### config.mk
export PLATFORM = asap7
export DESIGN_NAME = dual_channel_decimator_flat
export DESIGN_NICKNAME = d
export VERILOG_FILES = /design/src/rtl/dual_channel_decimator_if.sv /design/src/rtl/dual_channel_decimator.sv /design/src/flat_wrapper.sv
export SDC_FILE = /design/constraint.sdc
export NUM_CORES = 1
export LEC_CHECK = 0
export BUFFER_PORTS_ARGS = -buffer_cell BUFx4_ASAP7_75t_R
export CORE_MARGIN = 1.2
export CORE_UTILIZATION = 25
export CORNER = TC
export CTS_CLUSTER_SIZE = 30
export DETAILED_ROUTE_END_ITERATION = 10
export PLACE_DENSITY = 0.46
export SLEW_MARGIN = 5
export SYNTH_ARGS = -nofsm -noshare
export SYNTH_HDL_FRONTEND = slang
export SYNTH_SLANG_ARGS = --single-unit
export TNS_END_PERCENT = 5
### constraint.sdc
# times in ps, capacitances in fF
create_clock -name csi_clk -period 660 [get_ports csi_clk]
set_clock_uncertainty 10 [all_clocks]
set_input_delay 132 -clock csi_clk [delete_from_list [all_inputs] [get_ports csi_clk]]
set_output_delay 132 -clock csi_clk [all_outputs]
set_load 1 [all_outputs]
### src/rtl/dual_channel_decimator_if.sv
// rtl/dual_channel_decimator_if.sv - Register bus plus input and output sample streams for dual_channel_decimator
//
// Purpose: bundles the Avalon-MM style register slave and the two sample
// streams so the decimator and its driver share one connection.
// Ports (signals):
//   avs_s0_address/read/readdata/write/writedata  4-word register slave
//   asi_in0_data/valid                            {ch1, ch0} input samples, no backpressure
//   aso_out0_data/valid                           {ch1, ch0} reduced samples
// Modports: master drives requests and samples, slave is the decimator.
interface dual_channel_decimator_if #(
    parameter int DATA_W = 16
);
    logic [1:0]          avs_s0_address;
    logic                avs_s0_read;
    logic [31:0]         avs_s0_readdata;
    logic                avs_s0_write;
    logic [31:0]         avs_s0_writedata;
    logic [2*DATA_W-1:0] asi_in0_data;
    logic                asi_in0_valid;
    logic [2*DATA_W-1:0] aso_out0_data;
    logic                aso_out0_valid;

    modport master (
        output avs_s0_address, avs_s0_read, avs_s0_write, avs_s0_writedata,
        output asi_in0_data, asi_in0_valid,
        input  avs_s0_readdata, aso_out0_data, aso_out0_valid
    );

    modport slave (
        input  avs_s0_address, avs_s0_read, avs_s0_write, avs_s0_writedata,
        input  asi_in0_data, asi_in0_valid,
        output avs_s0_readdata, aso_out0_data, aso_out0_valid
    );
endinterface

### src/rtl/dual_channel_decimator.sv
// rtl/dual_channel_decimator.sv - Dual-channel boxcar-average / peak-hold decimator with register slave
//
// Purpose: reduces each block of 2^LOG2N packed {ch1, ch0} samples to one
// output word, either by per-channel average (floor) or per-channel max.
// Ports:
//   csi_clk    single rising-edge clock
//   rsi_reset  synchronous active-high reset
//   io         register slave, input stream and output stream (slave modport)
// Registers: 0 CTRL {mode[2:1], enable[0]}, 1 LOG2N[3:0] (clamped),
//            2 COUNT (write clears), 3 LAST output word.
module dual_channel_decimator #(
    parameter int DATA_W   = 16,
    parameter int MAX_LOG2 = 8
) (
    input  logic                     csi_clk,
    input  logic                     rsi_reset,
    dual_channel_decimator_if.slave  io
);
    localparam int ACC_W = DATA_W + MAX_LOG2;
    localparam logic [3:0] LOG2_LIMIT = 4'(MAX_LOG2);
    localparam logic [MAX_LOG2:0] ONE = 1;

    logic                enable;
    logic [1:0]          mode;
    logic [3:0]          log2n;
    logic [31:0]         out_count;
    logic [ACC_W-1:0]    acc0;
    logic [ACC_W-1:0]    acc1;
    logic [MAX_LOG2-1:0] sample_cnt;
    logic [2*DATA_W-1:0] out_data;
    logic                out_valid;

    logic [DATA_W-1:0]   in0;
    logic [DATA_W-1:0]   in1;
    logic                accept;
    logic                cfg_write;
    logic                count_clear;
    logic                is_pass;
    logic                is_peak;
    logic [MAX_LOG2:0]   block_last_idx;
    logic                last_sample;
    logic [ACC_W-1:0]    sum0;
    logic [ACC_W-1:0]    sum1;
    logic [ACC_W-1:0]    peak0;
    logic [ACC_W-1:0]    peak1;
    logic [ACC_W-1:0]    avg0;
    logic [ACC_W-1:0]    avg1;
    logic [DATA_W-1:0]   red0;
    logic [DATA_W-1:0]   red1;
    logic [31:0]         read_mux;
    logic [27:0]         unused_wdata;

    assign in0 = io.asi_in0_data[DATA_W-1:0];
    assign in1 = io.asi_in0_data[2*DATA_W-1:DATA_W];

    // A register write in the same cycle as a sample always wins; the sample is lost.
    assign accept      = enable && io.asi_in0_valid && !io.avs_s0_write;
    assign cfg_write   = io.avs_s0_write && (io.avs_s0_address == 2'd0 || io.avs_s0_address == 2'd1);
    assign count_clear = io.avs_s0_write && (io.avs_s0_address == 2'd2);

    // Modes 0 and 3 pass through, as does any mode with a block length of one.
    assign is_pass = (mode == 2'd0) || (mode == 2'd3) || (log2n == 4'd0);
    assign is_peak = (mode == 2'd2);

    assign block_last_idx = (ONE << log2n) - ONE;
    assign last_sample    = ({1'b0, sample_cnt} == block_last_idx);

    // The accumulator never holds the current sample, so the block result
    // is always formed from accumulator plus the sample arriving now.
    assign sum0  = acc0 + ACC_W'(in0);
    assign sum1  = acc1 + ACC_W'(in1);
    assign peak0 = (ACC_W'(in0) > acc0) ? ACC_W'(in0) : acc0;
    assign peak1 = (ACC_W'(in1) > acc1) ? ACC_W'(in1) : acc1;
    assign avg0  = sum0 >> log2n;
    assign avg1  = sum1 >> log2n;
    assign red0  = is_peak ? peak0[DATA_W-1:0] : avg0[DATA_W-1:0];
    assign red1  = is_peak ? peak1[DATA_W-1:0] : avg1[DATA_W-1:0];

    always_ff @(posedge csi_clk) begin
        if (rsi_reset) begin
            enable     <= 1'b0;
            mode       <= 2'd0;
            log2n      <= 4'd0;
            out_count  <= 32'd0;
            acc0       <= '0;
            acc1       <= '0;
            sample_cnt <= '0;
            out_data   <= '0;
            out_valid  <= 1'b0;
        end else begin
            out_valid <= 1'b0;

            if (io.avs_s0_write) begin
                case (io.avs_s0_address)
                    2'd0: begin
                        enable <= io.avs_s0_writedata[0];
                        mode   <= io.avs_s0_writedata[2:1];
                    end
                    2'd1: log2n <= (io.avs_s0_writedata[3:0] > LOG2_LIMIT) ? LOG2_LIMIT
                                                                          : io.avs_s0_writedata[3:0];
                    default: ;
                endcase
            end

            if (count_clear) begin
                out_count <= 32'd0;
            end else if (accept && (is_pass || last_sample)) begin
                out_count <= out_count + 32'd1;
            end

            if (!enable || cfg_write) begin
                acc0       <= '0;
                acc1       <= '0;
                sample_cnt <= '0;
            end else if (accept) begin
                if (is_pass) begin
                    out_data  <= io.asi_in0_data;
                    out_valid <= 1'b1;
                end else if (last_sample) begin
                    out_data   <= {red1, red0};
                    out_valid  <= 1'b1;
                    acc0       <= '0;
                    acc1       <= '0;
                    sample_cnt <= '0;
                end else begin
                    acc0       <= is_peak ? peak0 : sum0;
                    acc1       <= is_peak ? peak1 : sum1;
                    sample_cnt <= sample_cnt + 1'b1;
                end
            end
        end
    end

    always_comb begin
        read_mux = 32'd0;
        case (io.avs_s0_address)
            2'd0:    read_mux = {29'd0, mode, enable};
            2'd1:    read_mux = {28'd0, log2n};
            2'd2:    read_mux = out_count;
            default: read_mux = 32'(out_data);
        endcase
    end

    assign io.avs_s0_readdata = io.avs_s0_read ? read_mux : 32'd0;
    assign io.aso_out0_data   = out_data;
    assign io.aso_out0_valid  = out_valid;
    assign unused_wdata       = io.avs_s0_writedata[31:4];
endmodule
### src/flat_wrapper.sv
// flat-port wrapper written by rule: the top's interface ports become plain ports
module dual_channel_decimator_flat 
#(
    parameter int DATA_W   = 16,
    parameter int MAX_LOG2 = 8
)
  (csi_clk, rsi_reset, io_avs_s0_address, io_avs_s0_read, io_avs_s0_write, io_avs_s0_writedata, io_asi_in0_data, io_asi_in0_valid, io_avs_s0_readdata, io_aso_out0_data, io_aso_out0_valid);
  dual_channel_decimator_if #(.DATA_W(DATA_W)) io_i ();
  input  logic csi_clk;
  input  logic rsi_reset;
  input wire logic [$bits(io_i.avs_s0_address)-1:0] io_avs_s0_address;
  input wire logic [$bits(io_i.avs_s0_read)-1:0] io_avs_s0_read;
  input wire logic [$bits(io_i.avs_s0_write)-1:0] io_avs_s0_write;
  input wire logic [$bits(io_i.avs_s0_writedata)-1:0] io_avs_s0_writedata;
  input wire logic [$bits(io_i.asi_in0_data)-1:0] io_asi_in0_data;
  input wire logic [$bits(io_i.asi_in0_valid)-1:0] io_asi_in0_valid;
  output wire logic [$bits(io_i.avs_s0_readdata)-1:0] io_avs_s0_readdata;
  output wire logic [$bits(io_i.aso_out0_data)-1:0] io_aso_out0_data;
  output wire logic [$bits(io_i.aso_out0_valid)-1:0] io_aso_out0_valid;
  assign io_i.avs_s0_address = io_avs_s0_address;
  assign io_i.avs_s0_read = io_avs_s0_read;
  assign io_i.avs_s0_write = io_avs_s0_write;
  assign io_i.avs_s0_writedata = io_avs_s0_writedata;
  assign io_i.asi_in0_data = io_asi_in0_data;
  assign io_i.asi_in0_valid = io_asi_in0_valid;
  assign io_avs_s0_readdata = io_i.avs_s0_readdata;
  assign io_aso_out0_data = io_i.aso_out0_data;
  assign io_aso_out0_valid = io_i.aso_out0_valid;
  dual_channel_decimator #(.DATA_W(DATA_W), .MAX_LOG2(MAX_LOG2)) u_core (.csi_clk(csi_clk), .rsi_reset(rsi_reset), .io(io_i));
endmodule
==> flow_metrics.tcl, run 1 <==
set metrics [dict create \
    clkLatencyLatePin_ps 85 \
    number_of_detailed_routing_iterations_run_before_antenna_repair 4 \
    yosys_cell_types 46 \
    synth-seq-area-share_pct 17.78 \
    run_status "finished, final reports clean" \
    globalRoute.busiestLayer "M2" \
    syn_std_cell_area_um2 210.0 \
    synth-main-ff-cell "DFFHQNx1_ASAP7_75t_R" \
    ioPinCount 136 \
    synthArstFlopShare_pct 0 \
    synth_top_area_cell "DFFHQNx1_ASAP7_75t_R" \
    worst-slew-pin-transition_ps 228.1 \
    first_iteration_detailed_routing_drc_count 431 \
    timing.critical_path.slowest_cell_delay_ps 69 \
    arrival_ps 635 \
    synth_nets 1910 \
    cts.htree.levels 4 \
    storage_element_area_um2 37.37 \
    finalSetupTns_ps 0 \
    multi_input_area_um2 155.6 \
    stdcell_area_um2 229.3 \
    vias_in_the_first_global_route 16000 \
    m3_length_mm 3.623 \
    post_synth.cell_area_avg_um2 0.1143 \
    hpwl_mm 5.707 \
    swShare_pct 28.08 \
    grt_util_m2_pct 20.15 \
    row_count 106 \
    power_switching_uw 206.0 \
    final_worst_slack_ps 88.69 \
    synth_xor_area_share_pct 7.194 \
    post_cts_hold_buffer_count 0 \
    placed_cell_area_um2 221.5 \
    most_numerous_cell_types_in_the_synthesized_netlist "NAND2x1_ASAP7_75t_R, INVx1_ASAP7_75t_R, AND2x2_ASAP7_75t_R" \
    rsz0062_at_grt "no" \
    type_of_the_most_critical_hold_path "reg -> reg" \
    maxSlewViolCount 0 \
    path_cells "INVx1 > AND2x2 > FAx1 > INVx1 > OA211x2 > OA31x2 > OA21x2 > OR4x1 > OA211x2 > AND3x1 > AO222x2 > OA211x2 > OR4x1 > AO32x1" \
    max_clock_freq_mhz 1750 \
    global_route.usage.m3_pct 17.92 \
    post-synth-top-count-cell "NAND2x1_ASAP7_75t_R" \
    die_width_um 31.38 \
    ys.warnings.count 1 \
    power_per_cell_area_nw_per_um2 3200 \
    route.detailed.wl_per_inst_um 3.435 \
    p_int_uw 527.3 \
    area_growth_syn_to_layout_pct 9.193 \
    compound_cell_area_share_of_the_yosys_netlist_pct 34.90 \
    worst_setup_path_start_kind "register" \
    cts_post_setup_buffers_inserted 0 \
    final.fill_count 3845 \
    setup_violations 0 \
    tritoncts "done" \
    grt_pass1_wl_mm 10.45 \
    grt_start_max_net_pins 47 \
    worst_path_most_repeated_cell "OA211x2_ASAP7_75t_R" \
    fraction_of_layout_cells_with_a_size_suffix_above_1_pct 39.49 \
    gp_routability_congestion 0.5960 \
    placed_cells 2108 \
    cts_inserted_buffers 17 \
    power.share.clock_pct 49.0 \
    relSlewSlack_pct 28.73 \
    synth_area_leaders "DFFHQNx1_ASAP7_75t_R, NAND2x1_ASAP7_75t_R, OA211x2_ASAP7_75t_R, AND2x2_ASAP7_75t_R, XNOR2x2_ASAP7_75t_R" \
    ys_seq_elements 128 \
    cts.sink_count 128 \
    worst_path_max_delay_cell "DFFHQNx1_ASAP7_75t_R" \
    pre_cts_ws_ps 36.51 \
    grt_use_m4_pct 2.347 \
    end_kind "register" \
    cts-root-buf "BUFx8_ASAP7_75t_R" \
    p_leak_uw 0.2264 \
    m4WireLength_um 618 \
    yosys.area_share.adder_pct 1.069 \
    die_height_um 31.38 \
    max-vdd-ir-drop_mv 1.826 \
    final_wirelength_mm 7.350 \
    criticalPathCategory "reg -> reg" \
    seq_power_share_pct 32.1 \
    grt-ovfl-total 0 \
    insertedDiodeCount 0 \
    ratio_of_final_minimum_period_to_clock_period_pct 86.56 \
    main_combinational_cell_family_by_area_after_synthesis "compound AO/OA/AOI/OAI gates" \
    post_synth_inst_count 1837 \
    finish.net_count 1934 \
    grt.total_usage_pct 8.692 \
    post_cts_resized 0 \
    worst_setup_hold_path_clk_slew_ps 13 \
    synth_top_cell_area_share_pct 17.78 \
    route.detailed.vias_per_inst 8.737 \
    synth-simple-area-share_pct 30.96 \
    cts_max_path_buffers 2 \
    drc_errors 0 \
    cp_data_required_time_ps 723 \
    wl_m2_mm 2.974 \
    timing.critical_path.fanout_max 5 \
    vias 18700 \
    fp.dieArea_um2 984.7 \
    route.antenna.remaining_nets 0 \
    final.min_clock_period_ps 571.3 \
    port_buffers 107 \
    finish.cell_count_without_fillers 2140 \
    final_hold_viol_count 0 \
    core_region_area_um2 826.8 \
    power_frac_comb_pct 18.8 \
    max_cap_viol_count 0 \
    rrSetupSlack_ps 89 \
    initial_utilization_pct 25.39 \
]
-- stage by stage --
step / util [%] / total power, uW / hold WS, ps
floorplan: - / 347.2 / 40.55
global placement: 26.79 / 379.4 / 42.59
detailed placement: 26.79 / 379.3 / 44.01
CTS: 27.73 / 736.5 / 44.12
global route: 27.73 / 751.3 / 46.61
finish: 27.73 / 733.6 / 43.72
-- power by group through the flow --
| stage | logic (uW) | registers [uW] | clock network (uW) |
|---|---|---|---|
| after floorplan | 106 | 241 | 0 |
| after global placement | 137 | 242 | 0 |
| after detailed placement | 137 | 242 | 0 |
| after CTS | 138 | 236 | 363 |
| after global routing | 144 | 235 | 372 |
| final | 138 | 236 | 360 |
-- flip-flops by register name, summed over array words and instances (netlist names) --
signal                    count
u_core.acc0                  24
u_core.acc1                  24
u_core.enable                 1
u_core.io.aso_out0_data      32
u_core.io.aso_out0_valid      1
u_core.log2n                  4
u_core.mode                   2
u_core.out_count             32
u_core.sample_cnt             8
-- path summary, 6_finish.rpt --
check	from	cells after the start	endpoint
hold / removal	u_core.io.aso_out0_data[18]$_SDFFE_PP0P_	1	u_core.io.aso_out0_data[18]$_SDFFE_PP0P_
setup / recovery	u_core.acc1[0]$_SDFFE_PP0P_	14	u_core.io.aso_out0_data[23]$_SDFFE_PP0P_
setup reg to reg	u_core.acc1[0]$_SDFFE_PP0P_	14	u_core.io.aso_out0_data[23]$_SDFFE_PP0P_
hold reg to reg	u_core.io.aso_out0_data[18]$_SDFFE_PP0P_	1	u_core.io.aso_out0_data[18]$_SDFFE_PP0P_
-- critical path: cells and delay by family (launching register included) --
| family | cells | cell delay [ps] |
|---|---|---|
| buf+inv | 2 | 39 |
| compound gates | 7 | 261 |
| simple gates | 4 | 137 |
| fa+ha+maj | 1 | 40 |
| flops | 1 | 69 |
-- cell families (layout without fill, tap and decap cells) --
family | count (synthesis) | count (layout)
xor+xnor | 94 | 94
fa+ha+maj | 16 | 16
buf+inv | 291 | 328
simple gates | 705 | 705
compound gates | 603 | 603
flops | 128 | 128
-- cell type report --
cell class,count,area share (%)
Multi-Input combinational cell,1418,67.89
Sequential cell,128,16.30
Timing Repair Buffer,142,6.099
Tap cell,266,3.383
Clock buffer,24,3.072
Inverter,154,2.944
Clock inverter,8,0.3180
-- cells in the final DEF (no fill, tap or decap), types with 80 or more instances in the layout --
cell                  count
AND2x2_ASAP7_75t_R      137
AND3x1_ASAP7_75t_R       80
AO21x1_ASAP7_75t_R       95
BUFx4_ASAP7_75t_R       107
DFFHQNx1_ASAP7_75t_R    125
INVx1_ASAP7_75t_R       153
NAND2x1_ASAP7_75t_R     164
OA211x2_ASAP7_75t_R     109
OA21x2_ASAP7_75t_R      100
OR3x1_ASAP7_75t_R        91
-- layer usage --
layer / up-vias / share of wire [%]
M3: 1140 / 49
M5: 2 / 1.8
M7: - / 0
M2: 10710 / 40
M6: 0 / 0
M1: 6730 / -
M4: 111 / 8.4
No activity file was read; power rests on OpenSTA's default activity.
==> run 2, diff against run 1 <==
--- a/config.mk
+++ b/config.mk
@@ -5,13 +5,13 @@
 export SDC_FILE = /design/constraint.sdc
 export NUM_CORES = 1
 export LEC_CHECK = 0
-export BUFFER_PORTS_ARGS = -buffer_cell BUFx4_ASAP7_75t_R
 export CORE_MARGIN = 1.2
 export CORE_UTILIZATION = 25
 export CORNER = TC
 export CTS_CLUSTER_SIZE = 30
 export DETAILED_ROUTE_END_ITERATION = 10
-export PLACE_DENSITY = 0.46
+export DONT_BUFFER_PORTS = 1
+export PLACE_DENSITY = 0.45
 export SLEW_MARGIN = 5
 export SYNTH_ARGS = -nofsm -noshare
 export SYNTH_HDL_FRONTEND = slang
==> run 2 against run 1 <==
  * Critical endpoint is now u_core.io.aso_out0_data[31]$_SDFFE_PP0P_
  * Routed wire length is 0.61% lower
  * Fmax is 2.6% lower
  * Register-to-register slack worse by 16 ps
  * Worst setup slack worse by 16 ps
  * Die area stayed put
  * First-iteration DRC count is 15% lower
  * Utilization is 1.4 points lower
  * Sequential power hardly changed
  * Critical path type unchanged
  * Combinational power is 16% lower
  * Power is 5.0% lower
  * Final area is 5.1% lower
  * Critical path depth stayed put
==> flow_metrics.tcl, run 2 (synthesis gave the netlist of run 1 again) <==
set metrics [dict create \
    placed_cells 1995 \
    power.share.clock_pct 49.6 \
    finish.net_count 1821 \
    worst_setup_hold_path_clk_slew_ps 14 \
    ratio_of_final_minimum_period_to_clock_period_pct 88.91 \
    number_of_detailed_routing_iterations_run_before_antenna_repair 4 \
    hpwl_mm 5.685 \
    max-vdd-ir-drop_mv 1.921 \
    grt.total_usage_pct 8.598 \
    drc_errors 0 \
    most-common-layout-cells "NAND2x1_ASAP7_75t_R, INVx1_ASAP7_75t_R, AND2x2_ASAP7_75t_R, DFFHQNx1_ASAP7_75t_R, OA211x2_ASAP7_75t_R" \
    initial_utilization_pct 25.39 \
    finish.cell_count_without_fillers 2027 \
    worst-slew-pin-transition_ps 222.9 \
    m4WireLength_um 738 \
    p_int_uw 501.5 \
    ioPinCount 136 \
    grt_pass1_wl_mm 10.24 \
    p_leak_uw 0.2059 \
    wl_m2_mm 2.881 \
    route.detailed.vias_per_inst 8.831 \
    relSlewSlack_pct 30.36 \
    cts_post_setup_buffers_inserted 0 \
    criticalPathCategory "reg -> reg" \
    route.detailed.wl_per_inst_um 3.604 \
    timing.critical_path.slowest_cell_delay_ps 69 \
    final.min_clock_period_ps 586.8 \
    m3_length_mm 3.469 \
    post_cts_hold_buffer_count 0 \
    area_growth_syn_to_layout_pct 3.583 \
    max_clock_freq_mhz 1704 \
    worst_path_max_delay_cell "DFFHQNx1_ASAP7_75t_R" \
    route.antenna.remaining_nets 0 \
    fraction_of_layout_cells_with_a_size_suffix_above_1_pct 35.60 \
    cts.sink_count 128 \
    worst_setup_path_start_kind "register" \
    core_region_area_um2 826.8 \
    die_height_um 31.38 \
    placed_cell_area_um2 210.1 \
    power_per_cell_area_nw_per_um2 3205 \
    timing.hold.ws_ps 18.78 \
    max_cap_viol_count 0 \
    power_frac_comb_pct 16.7 \
    path_cells "INVx1 > AND2x2 > FAx1 > INVx1 > OA211x2 > OA31x2 > OA21x2 > OR4x1 > OA211x2 > AND3x1 > AO222x2 > OA211x2 > OR4x1 > AO32x1" \
    setup_violations 0 \
    port_buffers 0 \
    type_of_the_most_critical_hold_path "in -> reg" \
    finalSetupTns_ps 0 \
    tritoncts "done" \
    vias_in_the_first_global_route 15220 \
    postLayoutCoreUtil_pct 26.30 \
    post_cts_resized 0 \
    stdcell_area_um2 217.5 \
    row_count 106 \
    cp_data_required_time_ps 734 \
    whs_path_depth 1 \
    grt_start_max_net_pins 48 \
    clkLatencyLatePin_ps 97 \
    reg2regPathDepth 14 \
    maxSlewViolCount 0 \
    vias 17900 \
    cts_max_path_buffers 2 \
    final_common_cell "NAND2x1_ASAP7_75t_R" \
    final_hold_viol_count 0 \
    grt-ovfl-total 0 \
    gp_routability_congestion 0.6080 \
    swShare_pct 28.02 \
    final.fill_count 3746 \
    seq_power_share_pct 33.8 \
    end_kind "register" \
    storage_element_area_um2 37.37 \
    first_iteration_detailed_routing_drc_count 368 \
    cts.htree.levels 4 \
    die_width_um 31.38 \
    worst_path_most_repeated_cell "OA211x2_ASAP7_75t_R" \
    arrival_ps 661 \
    fp.dieArea_um2 984.7 \
    cts_inserted_buffers 17 \
    rsz0062_at_grt "no" \
    multi_input_area_um2 155.6 \
    run_status "finished, final reports clean" \
    cts-root-buf "BUFx8_ASAP7_75t_R" \
    insertedDiodeCount 0 \
    final_wirelength_mm 7.305 \
    power_switching_uw 195.3 \
    top_layer_used "M6" \
    timing.critical_path.fanout_max 7 \
]
-- run 2: worst max-delay path: cells and delay by family (launching register included) --
family	cells	cell delay (ps)
buffers and inverters	2	40
adders and majority gates	1	39
DFF	1	69
AOI/OAI and AO/OA	7	273
and+or+nand+nor	4	135
-- run 2: layout make-up --
| class | count | share of cell area (%) |
|---|---|---|
| Clock buffer | 24 | 3.023 |
| Clock inverter | 8 | 0.3687 |
| Inverter | 154 | 3.104 |
| Multi-Input combinational cell | 1418 | 71.56 |
| Sequential cell | 128 | 17.18 |
| Tap cell | 266 | 3.566 |
| Timing Repair Buffer | 29 | 1.193 |
-- run 2: metal layers --
layer | global-route usage [%] | vias to the layer above
M6 | 0 | 0
M1 | - | 6505
M7 | 0 | -
M4 | 3.195 | 140
M2 | 19.31 | 10150
M3 | 17.16 | 1106
M5 | 2.058 | 2
-- run 2: power by group through the flow --
stage / Clock [uW] / Combinational, uW / Sequential, uW
after floorplan: 0 / 106 / 241
after global placement: 0 / 115 / 242
after detailed placement: 0 / 115 / 242
after CTS: 348 / 115 / 236
after global routing: 356 / 120 / 235
final: 346 / 116 / 235
-- run 2: metrics by stage --
| stage | setup slack, ps | total power [uW] |
|---|---|---|
| 2_1_floorplan | 93.77 | 347.2 |
| 3_3_place_gp | 59.83 | 357.2 |
| 3_5_place_dp | 59.49 | 357.3 |
| 4_1_cts | 77.14 | 699.5 |
| 5_1_grt | 62.03 | 711.5 |
| 6_report | 73.18 | 697.0 |
-- run 2: worst paths after layout --
check                                           start                                       end  slack, ps
min                                         rsi_reset  u_core.io.aso_out0_data[16]$_SDFFE_PP0P_         19
min reg2reg  u_core.io.aso_out0_data[18]$_SDFFE_PP0P_  u_core.io.aso_out0_data[18]$_SDFFE_PP0P_         43
max reg2reg               u_core.acc1[0]$_SDFFE_PP0P_  u_core.io.aso_out0_data[31]$_SDFFE_PP0P_         73
max                       u_core.acc1[0]$_SDFFE_PP0P_  u_core.io.aso_out0_data[31]$_SDFFE_PP0P_         73
==> run 3, diff against run 2 <==
--- a/config.mk
+++ b/config.mk
@@ -6,12 +6,13 @@
 export NUM_CORES = 1
 export LEC_CHECK = 0
 export CORE_MARGIN = 1.2
-export CORE_UTILIZATION = 25
+export CORE_UTILIZATION = 40
 export CORNER = TC
 export CTS_CLUSTER_SIZE = 30
 export DETAILED_ROUTE_END_ITERATION = 10
 export DONT_BUFFER_PORTS = 1
-export PLACE_DENSITY = 0.45
+export GPL_ROUTABILITY_DRIVEN = 0
+export PLACE_DENSITY = 0.61
 export SLEW_MARGIN = 5
 export SYNTH_ARGS = -nofsm -noshare
 export SYNTH_HDL_FRONTEND = slang
==> run 3 against run 2 <==
  * Cell count shrank 5.0%
  * Register-to-register slack gained 6 ps
  * Sequential share of layout area grew 0.16 points
  * Via count grew 1.1%
  * Critical path type unchanged
  * Critical endpoint is now u_core.out_count[30]$_SDFFE_PP0P_
==> flow_metrics.tcl, run 3 (synthesis gave the netlist of run 1 again) <==
set metrics [dict create \
    first_iteration_detailed_routing_drc_count 440 \
    fraction_of_layout_cells_with_a_size_suffix_above_1_pct 35.40 \
    worst-slew-pin-transition_ps 229.6 \
    most-common-layout-cells "NAND2x1_ASAP7_75t_R, INVx1_ASAP7_75t_R, AND2x2_ASAP7_75t_R, DFFHQNx1_ASAP7_75t_R, OA211x2_ASAP7_75t_R" \
    cts_max_path_buffers 2 \
    run_status "finished, final reports clean" \
    insertedDiodeCount 0 \
    vias 18090 \
    final.min_clock_period_ps 580.7 \
    critPathBufInv 0 \
    storage_element_area_um2 37.37 \
    final_hold_viol_count 0 \
    multi_input_area_um2 155.6 \
    finish.net_count 1817 \
    finish.cell_count_without_fillers 1925 \
    m4WireLength_um 831 \
    maxSlewViolCount 0 \
    timing.hold.ws_ps 35.41 \
    rsz0062_at_grt "no" \
    cts-root-buf "BUFx8_ASAP7_75t_R" \
    final_wirelength_mm 6.471 \
    cts_post_setup_buffers_inserted 0 \
    finalSetupTns_ps 0 \
    power_per_cell_area_nw_per_um2 3412 \
    wl_m2_mm 2.389 \
    cp_top_family "simple AND/OR/NAND/NOR gates" \
    max_cap_viol_count 0 \
    worst_path_most_repeated_cell "OR5x1_ASAP7_75t_R" \
    drc_errors 0 \
    fp.dieArea_um2 640.6 \
    top_layer_used "M5" \
    path_cells "AND2x4 > OA21x2 > XOR2x2 > AO211x2 > OA31x2 > OR3x1 > OR5x1 > OR5x1 > OR4x1 > OAI21x1 > AND3x2" \
    grt.total_usage_pct 11.74 \
    post_cts_hold_buffer_count 0 \
    area_growth_syn_to_layout_pct 2.611 \
    worst_path_max_delay_cell "DFFHQNx2_ASAP7_75t_R" \
    worst_setup_hold_path_clk_slew_ps 13 \
    ioPinCount 136 \
    die_height_um 25.31 \
    cp_data_required_time_ps 716 \
    max-vdd-ir-drop_mv 2.418 \
    post_cts_resized 0 \
    cts.sink_count 128 \
    worst_setup_path_start_kind "register" \
    grt_pass1_wl_mm 9.326 \
    number_of_detailed_routing_iterations_run_before_antenna_repair 4 \
    row_count 84 \
    grt-ovfl-total 0 \
    timing.critical_path.slowest_cell_delay_ps 94 \
    grt_start_max_net_pins 48 \
    end_kind "register" \
    criticalPathCategory "reg -> reg" \
    setup_violations 0 \
    arrival_ps 636 \
    die_width_um 25.31 \
    m3_length_mm 3.111 \
    relSlewSlack_pct 28.27 \
    p_leak_uw 0.2073 \
    final_common_cell "NAND2x1_ASAP7_75t_R" \
    postLayoutCoreUtil_pct 41.59 \
    initial_utilization_pct 40.53 \
    final.fill_count 2592 \
    route.detailed.wl_per_inst_um 3.362 \
    cts.htree.levels 4 \
    port_buffers 0 \
    max_clock_freq_mhz 1722 \
    vias_in_the_first_global_route 15140 \
    cts_inserted_buffers 17 \
    clkLatencyLatePin_ps 82 \
    core_region_area_um2 518.1 \
    type_of_the_most_critical_hold_path "in -> reg" \
    route.antenna.remaining_nets 0 \
    ratio_of_final_minimum_period_to_clock_period_pct 87.99 \
    timing.critical_path.fanout_max 16 \
    route.detailed.vias_per_inst 9.397 \
    placed_cells 1893 \
    hpwl_mm 4.957 \
    tritoncts "done" \
]
==> run 3: final timing paths <==
| kind | startpoint | to | slack (ps) | depth (start not counted) |
|---|---|---|---|---|
| worst min register to register | u_core.io.aso_out0_data[14]$_SDFFE_PP0P_ | u_core.io.aso_out0_data[14]$_SDFFE_PP0P_ | 43 | 1 |
| worst max register to register | u_core.log2n[1]$_SDFFE_PP0P_ | u_core.out_count[30]$_SDFFE_PP0P_ | 79 | 11 |
| worst max-delay path | u_core.log2n[1]$_SDFFE_PP0P_ | u_core.out_count[30]$_SDFFE_PP0P_ | 79 | 11 |
| worst min-delay path | rsi_reset | u_core.io.aso_out0_data[16]$_SDFFE_PP0P_ | 35 | 1 |
==> run 3: worst reg2reg max path, stage delays in order (launching register included) <==
cell and delay (ps):
DFFHQNx2_ASAP7_75t_R 94, AND2x4_ASAP7_75t_R 53, OA21x2_ASAP7_75t_R 31, XOR2x2_ASAP7_75t_R 27, AO211x2_ASAP7_75t_R 28, OA31x2_ASAP7_75t_R 31
OR3x1_ASAP7_75t_R 54, OR5x1_ASAP7_75t_R 74, OR5x1_ASAP7_75t_R 64, OR4x1_ASAP7_75t_R 55, OAI21x1_ASAP7_75t_R 17, AND3x2_ASAP7_75t_R 29
==> run 3: area by class of cell <==
type	instances	share of cell area, %
flip-flops and latches	128	17.34
repair buffers	25	1.096
clock inverters	2	0.09474
inverters	154	3.126
multi-input cells	1418	72.24
clock buffers	30	3.824
well taps	168	2.274
==> run 3: metal layers <==
metal	up-vias	global-route usage, %
M5	0	2.280
M7	-	0
M1	6498	-
M6	0	0
M2	10120	27.21
M4	106	3.701
M3	1362	23.73
==> run 3: power by group <==
part / leakage [uW] / internal, uW / switching (uW)
clock network: 0.0131 / 265 / 120
logic: 0.166 / 51.5 / 63.2
registers: 0.0282 / 234 / 1.81
==> run 3: metrics by stage <==
stage	total power (uW)	worst slack, ps	instance area (um2)
after global routing	748.1	70.22	215.4
after detailed placement	355.1	66.42	207.0
after global placement	354.5	66.16	207.0
final	735.2	79.27	215.4
after CTS	734.8	83.64	215.4
after floorplan	347.2	93.77	210.0
